--- src/rtl/match_ctrl_pkg.sv ---
// Shared encodings and default timing for the match controller.
package match_ctrl_pkg;

  typedef enum logic [2:0] {
    ST_IDLE      = 3'd0,
    ST_SERVE     = 3'd1,
    ST_PLAY      = 3'd2,
    ST_POINT     = 3'd3,
    ST_MATCH_END = 3'd4
  } state_t;

  localparam logic [1:0] WIN_NONE = 2'd0;
  localparam logic [1:0] WIN_P1   = 2'd1;
  localparam logic [1:0] WIN_P2   = 2'd2;

  localparam int DEF_WIN_SCORE    = 7;
  localparam int DEF_SERVE_FRAMES = 60;
  localparam int DEF_PAUSE_FRAMES = 90;

  function automatic logic [3:0] sat_inc(input logic [3:0] val, input logic [3:0] lim);
    return (val >= lim) ? lim : val + 4'd1;
  endfunction

endpackage

--- src/rtl/match_ctrl_btn_sync.sv ---
// Two-flop synchroniser for the raw start button plus a rising-edge pulse.
module btn_sync (
  input  logic clk,
  input  logic rst_n,
  input  logic btn_raw,
  output logic btn_rise
);

  logic [1:0] sync_reg;
  logic       prev_reg;

  always_ff @(posedge clk or negedge rst_n) begin
    if (!rst_n) begin
      sync_reg <= 2'b00;
      prev_reg <= 1'b0;
    end else begin
      sync_reg <= {sync_reg[0], btn_raw};
      prev_reg <= sync_reg[1];
    end
  end

  assign btn_rise = sync_reg[1] & ~prev_reg;

endmodule

--- src/rtl/match_ctrl.sv ---
// Match sequencing: serve countdown, rally gating of physics, point pause and scoring.
module match_ctrl
  import match_ctrl_pkg::*;
#(
  parameter int WIN_SCORE    = DEF_WIN_SCORE,
  parameter int SERVE_FRAMES = DEF_SERVE_FRAMES,
  parameter int PAUSE_FRAMES = DEF_PAUSE_FRAMES
) (
  input  logic       clk,
  input  logic       rst_n,
  input  logic       frame_tick,
  input  logic       start_btn,
  input  logic       game_over,
  input  logic [1:0] winner,
  input  logic       valid,
  output logic       phys_en,
  output logic [3:0] p1_score,
  output logic [3:0] p2_score,
  output logic [2:0] state,
  output logic [1:0] last_winner,
  output logic       match_over,
  output logic [1:0] match_winner,
  output logic       point_flash
);

  localparam logic [3:0] WIN_L   = WIN_SCORE[3:0];
  localparam logic [7:0] SERVE_L = SERVE_FRAMES[7:0];
  localparam logic [7:0] PAUSE_L = PAUSE_FRAMES[7:0];

  state_t     state_reg, state_next;
  logic [7:0] cnt_reg, cnt_next;
  logic [3:0] p1_reg, p1_next;
  logic [3:0] p2_reg, p2_next;
  logic [1:0] last_reg, last_next;
  logic       start_pulse;
  logic       point_event;

  btn_sync u_btn_sync (
    .clk      (clk),
    .rst_n    (rst_n),
    .btn_raw  (start_btn),
    .btn_rise (start_pulse)
  );

  assign point_event = valid && game_over &&
                       (winner == WIN_P1 || winner == WIN_P2) &&
                       (state_reg == ST_PLAY);

  always_ff @(posedge clk or negedge rst_n) begin
    if (!rst_n) begin
      state_reg <= ST_IDLE;
      cnt_reg   <= 8'd0;
      p1_reg    <= 4'd0;
      p2_reg    <= 4'd0;
      last_reg  <= WIN_NONE;
    end else begin
      state_reg <= state_next;
      cnt_reg   <= cnt_next;
      p1_reg    <= p1_next;
      p2_reg    <= p2_next;
      last_reg  <= last_next;
    end
  end

  always_comb begin
    state_next   = state_reg;
    cnt_next     = cnt_reg;
    p1_next      = p1_reg;
    p2_next      = p2_reg;
    last_next    = last_reg;
    phys_en      = 1'b0;
    match_over   = 1'b0;
    match_winner = WIN_NONE;
    point_flash  = 1'b0;

    case (state_reg)
      ST_IDLE, ST_MATCH_END: begin
        if (state_reg == ST_MATCH_END) begin
          match_over   = 1'b1;
          match_winner = (p1_reg == WIN_L) ? WIN_P1 : WIN_P2;
        end
        if (start_pulse) begin
          p1_next    = 4'd0;
          p2_next    = 4'd0;
          last_next  = WIN_NONE;
          cnt_next   = SERVE_L;
          state_next = ST_SERVE;
        end
      end
      ST_SERVE: begin
        if (frame_tick) begin
          // Leave on the 1 -> 0 tick so the counter never wraps.
          if (cnt_reg <= 8'd1) begin
            cnt_next   = 8'd0;
            state_next = ST_PLAY;
          end else begin
            cnt_next = cnt_reg - 8'd1;
          end
        end
      end
      ST_PLAY: begin
        phys_en = frame_tick;
        if (point_event) begin
          if (winner == WIN_P1) p1_next = sat_inc(p1_reg, WIN_L);
          else                  p2_next = sat_inc(p2_reg, WIN_L);
          last_next  = winner;
          cnt_next   = PAUSE_L;
          state_next = ST_POINT;
        end
      end
      ST_POINT: begin
        point_flash = 1'b1;
        if (frame_tick) begin
          if (cnt_reg <= 8'd1) begin
            if (p1_reg == WIN_L || p2_reg == WIN_L) begin
              cnt_next   = 8'd0;
              state_next = ST_MATCH_END;
            end else begin
              cnt_next   = SERVE_L;
              state_next = ST_SERVE;
            end
          end else begin
            cnt_next = cnt_reg - 8'd1;
          end
        end
      end
      default: state_next = ST_IDLE;
    endcase
  end

  assign state       = state_reg;
  assign p1_score    = p1_reg;
  assign p2_score    = p2_reg;
  assign last_winner = last_reg;

endmodule

--- config.mk ---
export PLATFORM = ihp-sg13g2
export DESIGN_NAME = match_ctrl
export DESIGN_NICKNAME = d
export VERILOG_FILES = /design/src/rtl/match_ctrl_pkg.sv /design/src/rtl/match_ctrl_btn_sync.sv /design/src/rtl/match_ctrl.sv
export SDC_FILE = /design/constraint.sdc
export NUM_CORES = 1
export LEC_CHECK = 0
export ABC_AREA = 1
export BUFFER_PORTS_ARGS = -buffer_cell sg13g2_buf_2
export CAP_MARGIN = 25
export CORE_MARGIN = 20
export CORE_UTILIZATION = 50
export DETAILED_ROUTE_END_ITERATION = 12
export PLACE_DENSITY = 0.86
export SLEW_MARGIN = 30
export SYNTH_ARGS = -nofsm -noshare
export SYNTH_HDL_FRONTEND = slang
export SYNTH_HIERARCHICAL = 1
export SYNTH_SLANG_ARGS = --single-unit
--- constraint.sdc ---
create_clock -name clk -period 1.2 [get_ports clk]
set_clock_uncertainty 0.2 [all_clocks]
set_input_delay 0.18 -clock clk [delete_from_list [all_inputs] [get_ports clk]]
set_output_delay 0.18 -clock clk [all_outputs]
set_load 0.02 [all_outputs]
### Word-level counts from Yosys, hierarchy flattened

Cells that the tools add are included.

| word-level totals | value |
|---|---|
| flip-flop bits (word level) | 24 |
| bits of input ports | 8 |
| output and inout bits | 18 |

| operators by class | value |
|---|---|
| $add $sub $neg | 3 |
| $lt $le $gt $ge | 3 |
| equal/unequal tests | 16 |
| mux-type cells | 35 |
| bitwise logic cells | 2 |
| reductions and logical operators | 14 |

Operators by type and width:

| operator | number |
|---|---|
| 8-bit two-way mux | 6 |
| 8-bit case mux with 4 select lines | 1 |
| 4-bit two-way mux | 7 |
| 3-bit two-way mux | 7 |
| 2-bit != test (second input constant) | 8 |
| 4-bit case mux with 2 select lines | 2 |
| 3-bit case mux with 4 select lines | 1 |
| 2-bit two-way mux | 5 |
| 4-bit by 1-bit adder with 4-bit output (second input constant) | 2 |
| 4-bit by 3-bit == test with 1-bit output (second input constant) | 2 |
| 4-bit by 3-bit >= comparator with 1-bit output (second input constant) | 2 |
| 8-bit by 1-bit <= comparator with 1-bit output (second input constant) | 1 |
| 4-bit AND reduction | 2 |
| 8-bit by 1-bit subtractor with 8-bit output (second input constant) | 1 |
| 3-bit by 2-bit == test with 1-bit output (second input constant) | 2 |
| 6-bit two-way mux | 1 |
| 6-bit AND reduction | 1 |
| 5-bit AND reduction | 1 |
| 1-bit two-way mux | 4 |
| 2-bit case mux with 2 select lines | 1 |
| 4-bit nonzero test | 1 |
| 3-bit by 1-bit == test with 1-bit output (second input constant) | 1 |
| 3-bit == test (second input constant) | 1 |
| 1-bit logical AND | 3 |
| 9 further kinds | 10 |

### Longest topological paths before layout

Gate-level depths: netlist (run 1).

| depth | value |
|---|---|
| word-level depth | 6 |
| mapped depth | 9 |
| depth with buffers taken out | 9 |

### Modules after synthesis

The synthesis (run 1) kept the hierarchy.

By module, submodules not included:

| module | times used | cells an instance | area each (µm²) |
|---|---|---|---|
| match_ctrl | 1 | 179 | 2191.8 |
| btn_sync | 1 | 5 | 165.1 |

### Least setup slack after synthesis (run 1)

OpenSTA, ideal clock, no wires.

| timing path | value |
|---|---|
| path type | reg2reg |
| from | reg state_reg[1], in the netlist state[1] |
| to | reg cnt_reg[5] |
| setup time | 0.116 ns |
| arrival time | 0.947 ns |
| data required time | 0.884 ns |
| slack | -0.064 ns |
| cell stages (with the launch flop) | 9 |
| buffers on the path | 0 |
| cells stage by stage | dfrbpq_1 > nand2_1 > nor2_1 > nand3_1 > nor2b_1 > nor2_1 > o21ai_1 > nand2_1 > nand2_1 |

| between the ends | value |
|---|---|
| cells in the longest elaborated chain, start to end | 4 |

RTL lines:

| what | line | source |
|---|---|---|
| start: declaration | match_ctrl.sv:30 | `state_t state_reg, state_next;` |
| start signal: assignment | match_ctrl.sv:57 | `state_reg <= state_next;` |
| 3-bit == test (tied with other cells) | match_ctrl.sv:76 | `case (state_reg)` |
| 2-bit OR reduction or 1-bit logical AND (tied branches) | match_ctrl.sv:76, match_ctrl.sv:46 |  |
| 4-bit nonzero test (no source line) or 2-bit != test (tied branches) | - |  |
| 5-bit AND reduction (no source line) | - |  |
| end signal: assignment | match_ctrl.sv:58 | `cnt_reg <= cnt_next;` |
| end: declaration | match_ctrl.sv:31 | `logic [7:0] cnt_reg, cnt_next;` |

Several ways; a longest one is shown, not always the timed one.
A chain may end at the register's enable or synchronous reset.

### Final worst setup path (run 1)

| timing path | value |
|---|---|
| from | reg state_reg[1], in the netlist state[1] |
| to | reg p2_reg[0], in the netlist p2_score[0] |

| between the ends | value |
|---|---|
| cells in the longest elaborated chain, start to end | 4 |

RTL lines:

| what | line | source |
|---|---|---|
| 3-bit == test (tied with other cells) | match_ctrl.sv:76 |  |
| 2-bit OR reduction or 1-bit logical AND (tied branches) | match_ctrl.sv:76, match_ctrl.sv:46 |  |
| 2-bit != test (no source line) or 2-bit nonzero test (tied branches) | - |  |
| 4-bit AND reduction (no source line) | - |  |
| end signal: assignment | match_ctrl.sv:60 | `p2_reg <= p2_next;` |
| end: declaration | match_ctrl.sv:33 | `logic [3:0] p2_reg, p2_next;` |

Several ways; a longest one is shown, not always the timed one.

==> results of run 1 <==
-- power groups by stage --
| stage | Combinational (mW) | Clock [mW] | Sequential, mW |
|---|---|---|---|
| after floorplan | 0.765 | 0 | 1.44 |
| final | 1.52 | 0.248 | 1.39 |
| after detailed placement | 1.20 | 0 | 1.40 |
| after global placement | 1.18 | 0 | 1.39 |
| after CTS | 1.34 | 0.249 | 1.39 |
| after global routing | 1.67 | 0.284 | 1.41 |
-- per-stage QoR --
stage	setup WS (ps)	power, mW	util	hold WS, ps
2_1_floorplan	7.263	2.208	-	-16.42
3_3_place_gp	-9.925	2.571	0.6326	-14.35
3_5_place_dp	-26.01	2.601	0.6326	-10.10
4_1_cts	-64.20	2.975	0.6839	6.822
5_1_grt	-149.5	3.364	0.7258	16.96
6_report	-74.33	3.158	0.7258	9.178
-- repair_timing --
action | 4_1_cts | 5_1_grt
pin swaps | 5 | 11
endpoints found under the hold margin | 1 | 6
hold buffers | 1 | 1
resized for setup | 23 | 36
setup buffers | 10 | 5
setup endpoints to repair | 17 | 24
-- path summary, 6_finish.rpt --
check / slack [ps] / to / cells after the start
worst max-delay path: -70 / p2_score[0] / 11
worst min-delay path: 9 / u_btn_sync/sync_reg[1] / 0
worst max register to register: -70 / p2_score[0] / 11
worst min register to register: 9 / u_btn_sync/sync_reg[1] / 0
max in group asynchronous: 220 / u_btn_sync/prev_reg / 3
min in group asynchronous: 370 / cnt_reg[4] / 2
-- layout by cell type (no fill, tap or decap) --
master,n
nand2b_1,1
o21ai_1,12
buf_2,41
nand2_2,20
dfrbpq_2,5
inv_2,9
dfrbpq_1,17
xor2_1,1
nor2_1,11
inv_4,1
nor2b_1,2
nor3_1,1
buf_8,4
and2_2,1
nor3_2,2
nand2_1,41
buf_4,1
and2_1,1
a21oi_1,8
inv_1,20
nand3b_1,1
dlygate4sd3_1,2
nor2b_2,3
nor2_2,12
buf_1,28
xnor2_1,1
tielo,2
nand3_1,11
-- cell type report --
cell class | instances | area (um2) | share of cell area
Clock buffer | 5 | 45.36 | 0.01427
Clock inverter | 2 | 10.89 | 0.003425
Inverter | 28 | 174.2 | 0.05479
Multi-Input combinational cell | 129 | 1176 | 0.3699
Sequential cell | 22 | 1087 | 0.3419
Tie cell | 2 | 14.52 | 0.004566
Timing Repair Buffer | 71 | 671.3 | 0.2112
-- cells by family after synthesis --
family          after synthesis
simple gates                107
buf+inv                      32
compound gates               20
other cells                   1
xor+xnor                      2
flops                        22
-- critical path, cell delays in order, from the launching register on --
cell      delay [ps]
dfrbpq_2         230
inv_2             40
nor3_2           110
inv_2             60
buf_4             80
nand2_2           30
inv_2             30
nor2_2           110
buf_1            110
nand2_2           80
nand2_2           40
nand2_2           40
-- metal layers --
metal | part of all wire | GRT usage | up-vias
Metal1 | - | - | 726
Metal2 | 0.55 | 0.1613 | 572
Metal3 | 0.39 | 0.08423 | 44
Metal4 | 0.056 | 0 | 0
Metal5 | 0 | 0 | -
==> metrics.yaml, run 1 <==
nFillCells: 215
grt_max_degree: 9
track_usage: 0.05882
status: "complete, but fails checks"
die_y_um: 108.7
finalCritPeriodShare: 1.062
synth_seq_cells: 22
seq_area_frac_synth: 0.4573
synth_comb_area_leader: "simple AND/OR/NAND/NOR gates"
synth_top_area_share: 0.4573
fin_setup_tns_ps: -724.5
rows: 17
drive_gt1_frac: 0.3822
largest_reg_flops: 8
layout_setup_ws_ps: -74.33
critPathCaptureType: "flop"
ys_types: 23
io_buffer_count: 23
crit_fanout: 6
post-synth-top-count-cell: "nand2_1"
period_needed_ps: 1274
sw_frac_of_total: 0.3564
ir_drop_mv: 12.05
violations: "setup timing"
layout.nets: 267
core_area_um2: 4380
drt_iter0_markers: 81
final_cells: 259
die_w_um: 108.7
synth_common_cells: "60 x nand2_1, 23 x inv_1, 22 x dfrbpq_1, 20 x nor2_1, 12 x o21ai_1"
dr_wl_metal4_um: 285
clockRootBuffer: "buf_2"
area_growth_syn_to_layout_pct: 34.87
dpl_cell_area_um2: 2771
critPathArrivalTime_ps: 1170
insertedDiodeCount: 0
routed-wl-metal3_um: 2019
place_hpwl_um: 3565
fmax_mhz: 784.7
wl_metal2_um: 2815
yosys.area_share.xor_xnor: 0.01232
grt_pass1_wl_um: 7740
clkLatencyLatePin_ps: 210
worstSetupPathType: "flop to flop"
ios: 26
ys.flop_type: "dfrbpq_1"
dr.pass1.iters: 4
netlist_area_um2: 2357
clk_pin_slew_worst_paths_ps: 70
vias_per_cell: 5.181
synth_area_leaders: "dfrbpq_1 46%, nand2_1 18%, nor2_1 6.2%, inv_1 5.3%, o21ai_1 4.6%"
powerDensity_nw_per_um2: 993.6
worstMarginPinSlew_ps: 207.3
route.detailed.drc: 0
cts_max_level: 2
power.internal_mw: 2.033
synthCells: 184
grt_pass1_vias: 1334
yosysWarnings: 4
synth_top_area_cell: "dfrbpq_1"
synth_simple_gate_area_frac: 0.3595
critPathLaunchType: "flop"
syn_avg_cell_area_um2: 12.81
numClockSinks: 22
synth_compound_area_frac: 0.07698
num_vias: 1342
required_ps: 1090
antenna_left: 0
p_leak_nw: 94.84
gp_congestion: 0.5001
die-area_um2: 11810
min_from: "u_btn_sync/sync_reg[0]"
setup_viol: 22
report.final.hold_viol_count: 0
grt_overflow_total: 0
slew_headroom: 0.9173
fin_area_um2: 3179
initial_utilization: 0.5381
cts_buffers: 5
slew_violations: 0
antenna_found_initial: 0
power_switching_mw: 1.126
comb_power_share: 0.480
r2r-start: "state[1]"
clockBufferDepth: 2
crit_start: "state[1]"
wirelength_um: 5120
rsz0062_at_grt: "yes"
max_cap_viol_count: 0
hold_class: "flop to flop"
p_seq_frac: 0.442
drv_fanout: 0
synthMuxAreaShare: 0
cts_tree: "built"
wl_per_cell_um: 19.77
dp.cells: 237
tap_cells: 0
pwr-share-clk: 0.078
Power figures use the tool's default switching activity.
==> run 2, diff against run 1 <==
--- a/config.mk
+++ b/config.mk
@@ -5,13 +5,13 @@
 export SDC_FILE = /design/constraint.sdc
 export NUM_CORES = 1
 export LEC_CHECK = 0
-export ABC_AREA = 1
 export BUFFER_PORTS_ARGS = -buffer_cell sg13g2_buf_2
 export CAP_MARGIN = 25
 export CORE_MARGIN = 20
 export CORE_UTILIZATION = 50
 export DETAILED_ROUTE_END_ITERATION = 12
-export PLACE_DENSITY = 0.86
+export PLACE_DENSITY = 0.83
+export SETUP_SLACK_MARGIN = 0.1
 export SLEW_MARGIN = 30
 export SYNTH_ARGS = -nofsm -noshare
 export SYNTH_HDL_FRONTEND = slang
==> constraint.sdc (replaced) <==
create_clock -name clk -period 1.5 [get_ports clk]
set_clock_uncertainty 0.2 [all_clocks]
set_input_delay 0.225 -clock clk [delete_from_list [all_inputs] [get_ports clk]]
set_output_delay 0.225 -clock clk [all_outputs]
set_load 0.02 [all_outputs]
==> metrics.yaml, run 2 <==
status: "finished, final reports clean"
crit_start: "state[0]"
synth_compound_area_frac: 0.1923
tap_cells: 0
fin_area_um2: 2600
report.final.hold_viol_count: 0
final_cell_mix: "29 x buf_2, 20 x dfrbpq_1, 17 x o21ai_1"
grt_busiest_layer: "Metal2"
wl_per_cell_um: 22.92
layout.nets: 194
grt_util_metal2: 0.1501
grt_use_metal4: 0.0008753
p_seq_frac: 0.603
clockBufferDepth: 2
use_metal3: 0.07936
setup_viol: 0
dp.cells: 175
antenna_left: 0
total_power_mw: 1.640
dr.pass1.iters: 4
register_area_um2: 1081
powerDensity_nw_per_um2: 630.8
track_usage: 0.05523
antenna_found_initial: 0
worstSetupPathDepth: 4
critPathLaunchType: "flop"
synth_top_area_cell: "dfrbpq_1"
wirelength_um: 4264
place_hpwl_um: 3314
critPathCaptureType: "output port"
rows: 17
synth_top_area_share: 0.4803
synth_comb_area_leader: "simple AND/OR/NAND/NOR gates"
p_leak_nw: 116.1
multiInputGateArea_um2: 1074
slew_violations: 0
layout_setup_ws_ps: 195.0
grt_pass1_wl_um: 6804
cpPeakStageDelay_ps: 230
netlist_area_um2: 2244
nFillCells: 236
pwr-share-clk: 0.119
ys_types: 28
period_needed_ps: 1305
max_cap_viol_count: 0
fmax_mhz: 766.3
r2r_end: "cnt_reg[0]"
critPathArrivalTime_ps: 880
initial_utilization: 0.5235
drive_gt1_frac: 0.2151
yosysWarnings: 4
seq_area_frac_synth: 0.4803
mostFrequentLayoutCell: "buf_2"
io_buffer_count: 23
r2r-start: "state[2]"
cp_num_buf_inv: 2
worstSetupPathType: "flop to output port"
synthMuxAreaShare: 0.008085
required_ps: 1070
cts_max_level: 2
gp_congestion: 0.4999
synth_seq_cells: 22
clkLatencyLatePin_ps: 200
synth_area_leaders: "dfrbpq_1 48%, o21ai_1 6.9%, a21oi_1 4.4%, nand2_1 4.2%, a22oi_1 3.9%"
r2r_setup_slack_ps: 200
drt_iter0_markers: 67
die_y_um: 107
cp_common_cell: "buf_2"
numClockSinks: 22
route.detailed.drc: 0
crit_family: "simple AND/OR/NAND/NOR gates"
drv_fanout: 0
insertedDiodeCount: 0
synth_simple_gate_area_frac: 0.2620
power.internal_mw: 1.172
grt_overflow_total: 0
cts_buffers: 5
die_w_um: 107
num_vias: 1141
place_ws_ps: 139.1
path_cells: "buf_2 -> or2_2 -> nor2_1 -> buf_2"
clk_pin_slew_worst_paths_ps: 70
fin_setup_tns_ps: 0
post-synth-top-count-cell: "dfrbpq_1"
yosys.area_share.xor_xnor: 0.01294
area_growth_syn_to_layout_pct: 15.84
sw_frac_of_total: 0.2856
comb_power_share: 0.278
hold_class: "flop to flop"
syn_avg_cell_area_um2: 15.37
ir_drop_mv: 4.893
largest_reg_flops: 8
synthCells: 146
crit_end: "phys_en"
core_area_um2: 4287
reg2reg_depth: 7
crit_fanout: 7
ios: 26
synth_common_cells: "22 x dfrbpq_1, 17 x o21ai_1, 13 x nand2_1, 11 x a21oi_1, 11 x inv_1"
finalCritPeriodShare: 0.8700
ys.flop_type: "dfrbpq_1"
power_switching_mw: 0.4684
grt_max_degree: 9
vias_per_cell: 6.134
slew_headroom: 0.8783
dpl_cell_area_um2: 2493
cts_tree: "built"
die-area_um2: 11450
final_cells: 186
clockRootBuffer: "buf_2"
cp_slowest_cell: "dfrbpq_2"
rsz0062_at_grt: "no"
worstMarginPinSlew_ps: 305.1
grt_pass1_vias: 1106
-- run 2: cell count changes after synthesis, sizes merged, moves of 4 or more --
cell / change
a21o: +6
a22oi: +8
inv: -17
nand2: -48
nand2b: +9
nand3: -4
nor2: -12
o21ai: +5
-- run 2: power groups by stage --
stage          registers (mW)  logic [mW]  clock network, mW
2_1_floorplan           0.993       0.314                  0
3_3_place_gp             1.00       0.416                  0
3_5_place_dp             1.00       0.430                  0
4_1_cts                 0.987       0.442              0.208
5_1_grt                 0.998       0.499              0.230
6_report                0.989       0.456              0.195
-- run 2: repair_timing --
action,in CTS,in global routing
pin swaps,1,0
cloned,0,0
setup buffers,2,1
endpoints found under the hold margin,1,0
hold buffers,1,0
setup endpoints to repair,2,7
resized for setup,0,5
-- run 2: through the flow --
stage	hold slack [ps]	util
floorplan	-16.42	-
global placement	-10.10	0.5815
detailed placement	-9.849	0.5815
CTS	9.466	0.6018
global route	5.335	0.6064
finish	5.728	0.6064
-- run 2: kinds of logic after synthesis --
group,count (synthesis)
simple gates,62
flops,22
mux,1
buf+inv,15
other cells,1
compound gates,43
xor+xnor,2
-- run 2: per-layer routing --
metal,vias up,wire length (um)
Metal1,600,-
Metal2,516,2415
Metal3,25,1721
Metal4,0,128
Metal5,-,0
-- run 2: how the worst min path moves through the flow --
stage	depth (start not counted)	start	to	slack (ps)
after floorplan	0	u_btn_sync/sync_reg[0]	u_btn_sync/sync_reg[1]	-20
after global placement	0	u_btn_sync/sync_reg[0]	u_btn_sync/sync_reg[1]	-10
after detailed placement	0	u_btn_sync/sync_reg[0]	u_btn_sync/sync_reg[1]	-10
after CTS	0	u_btn_sync/sync_reg[0]	u_btn_sync/sync_reg[1]	9
after global routing	1	rst_n	u_btn_sync/sync_reg[0]	5
final	0	u_btn_sync/sync_reg[0]	u_btn_sync/sync_reg[1]	6
-- run 2: cell type report --
type,instances,area share
clock buffer,5,0.01745
tie,2,0.005583
sequential,22,0.4159
multi-input combinational,108,0.4131
inverter,11,0.02303
clock inverter,2,0.004187
timing repair buffer,36,0.1207
-- run 2: worst register-to-register path, delay by kind of cell, from the launching register on --
family	cells	stage delay, ps
compound gates	2	180
buf+inv	2	260
flops	1	210
simple gates	3	340
==> run 3, diff against run 2 <==
--- a/config.mk
+++ b/config.mk
@@ -9,6 +9,7 @@
 export CAP_MARGIN = 25
 export CORE_MARGIN = 20
 export CORE_UTILIZATION = 50
+export CTS_BUF_LIST = sg13g2_buf_4
 export DETAILED_ROUTE_END_ITERATION = 12
 export PLACE_DENSITY = 0.83
 export SETUP_SLACK_MARGIN = 0.1
==> metrics.yaml, run 3 (same netlist as run 2, synthesis figures left out) <==
status: "complete, but fails checks"
violations: "hold timing"
vias_per_cell: 6.246
finalCritPeriodShare: 0.8807
cts_buffers: 5
grt_overflow_total: 0
mostFrequentLayoutCell: "buf_2"
fin_setup_tns_ps: 0
required_ps: 1070
numClockSinks: 22
insertedDiodeCount: 0
grt_max_degree: 9
ir_drop_mv: 4.666
cts_tree: "built"
worstMarginPinSlew_ps: 248.8
critPathLaunchType: "flop"
slew_violations: 0
wirelength_um: 4374
p_leak_nw: 115.0
tap_cells: 0
rsz0062_at_grt: "no"
io_buffer_count: 23
num_vias: 1193
die_y_um: 107
wl_per_cell_um: 22.90
report.final.hold_viol_count: 1
drv_fanout: 0
gp_congestion: 0.4999
rows: 17
critPathArrivalTime_ps: 900
place_hpwl_um: 3314
grt_pass1_wl_um: 6854
clkLatencyLatePin_ps: 190
crit_fanout: 7
fmax_mhz: 756.9
grt_pass1_vias: 1110
powerDensity_nw_per_um2: 646.0
clk_pin_slew_worst_paths_ps: 40
dr.pass1.iters: 4
die_w_um: 107
antenna_left: 0
clockRootBuffer: "buf_4"
max_cap_viol_count: 0
die-area_um2: 11450
cts_max_level: 2
core_area_um2: 4287
clockBufferDepth: 2
dp.cells: 175
final_cell_mix: "24 x buf_2, 21 x dfrbpq_1, 17 x o21ai_1"
drt_iter0_markers: 111
layout.nets: 199
largest_reg_flops: 8
period_needed_ps: 1321
drive_gt1_frac: 0.2042
initial_utilization: 0.5235
total_power_mw: 1.720
slew_headroom: 0.9008
nFillCells: 227
setup_viol: 0
area_growth_syn_to_layout_pct: 18.59
register_area_um2: 1080
ios: 26
final_cells: 191
worstSetupPathType: "flop to output port"
fin_hold_ws_ps: -0.3855
fin_util: 0.6208
multiInputGateArea_um2: 1074
route.detailed.drc: 0
track_usage: 0.05570
antenna_found_initial: 0
hold_class: "flop to flop"
critPathCaptureType: "output port"
run 3: cell types whose count changed in the layout (fill, tap and decap cells not counted), sizes merged:
cell | previous run | this run
buf | 40 | 45
run 3: layer usage:
metal | vias to the layer above | routed length [um] | GRT usage
Metal5 | - | 0 | 0
Metal4 | 0 | 273 | 0.0008753
Metal3 | 50 | 1716 | 0.07577
Metal2 | 534 | 2384 | 0.1571
Metal1 | 609 | - | -
run 3: layout make-up:
type,instances,share of cell area
clock buffer,5,0.02727
timing repair buffer,41,0.1316
clock inverter,2,0.004090
tie,2,0.005453
multi-input combinational,108,0.4035
inverter,11,0.02249
sequential,22,0.4056
run 3: stage by stage:
stage	area [um2]	setup slack (ps)
floorplan	2252	228.2
global placement	2493	194.9
detailed placement	2493	139.1
CTS	2607	142.8
global route	2662	124.9
finish	2662	178.9
run 3: what timing repair did:
action	CTS	global route
endpoints found under the hold margin	1	0
pin swaps	1	2
setup buffers	2	6
gates resized for setup	0	3
endpoints found under the setup margin	2	6
hold buffers	1	0
run 3: final timing paths:
| kind | from | end | slack, ps | cells past startpoint |
|---|---|---|---|---|
| worst max-delay path | state[0] | phys_en | 180 | 4 |
| worst min-delay path | u_btn_sync/sync_reg[0] | u_btn_sync/sync_reg[1] | -0.4 | 0 |
| worst max register to register | state[2] | cnt_reg[0] | 210 | 7 |
| worst min register to register | u_btn_sync/sync_reg[0] | u_btn_sync/sync_reg[1] | -0.4 | 0 |
| max in group asynchronous | rst_n | p1_score[0] | 760 | 2 |
| min in group asynchronous | rst_n | u_btn_sync/sync_reg[0] | 40 | 1 |
run 3: power breakdown:
| part | switching, mW | total, mW | internal (mW) |
|---|---|---|---|
| Sequential | 0.0723 | 0.994 | 0.922 |
| Combinational | 0.278 | 0.466 | 0.188 |
| Clock | 0.133 | 0.260 | 0.127 |
run 3: worst max-delay path, stage by stage, from the launching register on:
cell and delay (ps):
dfrbpq_2 220, buf_1 120, or2_2 190, nor2_1 70, buf_2 110
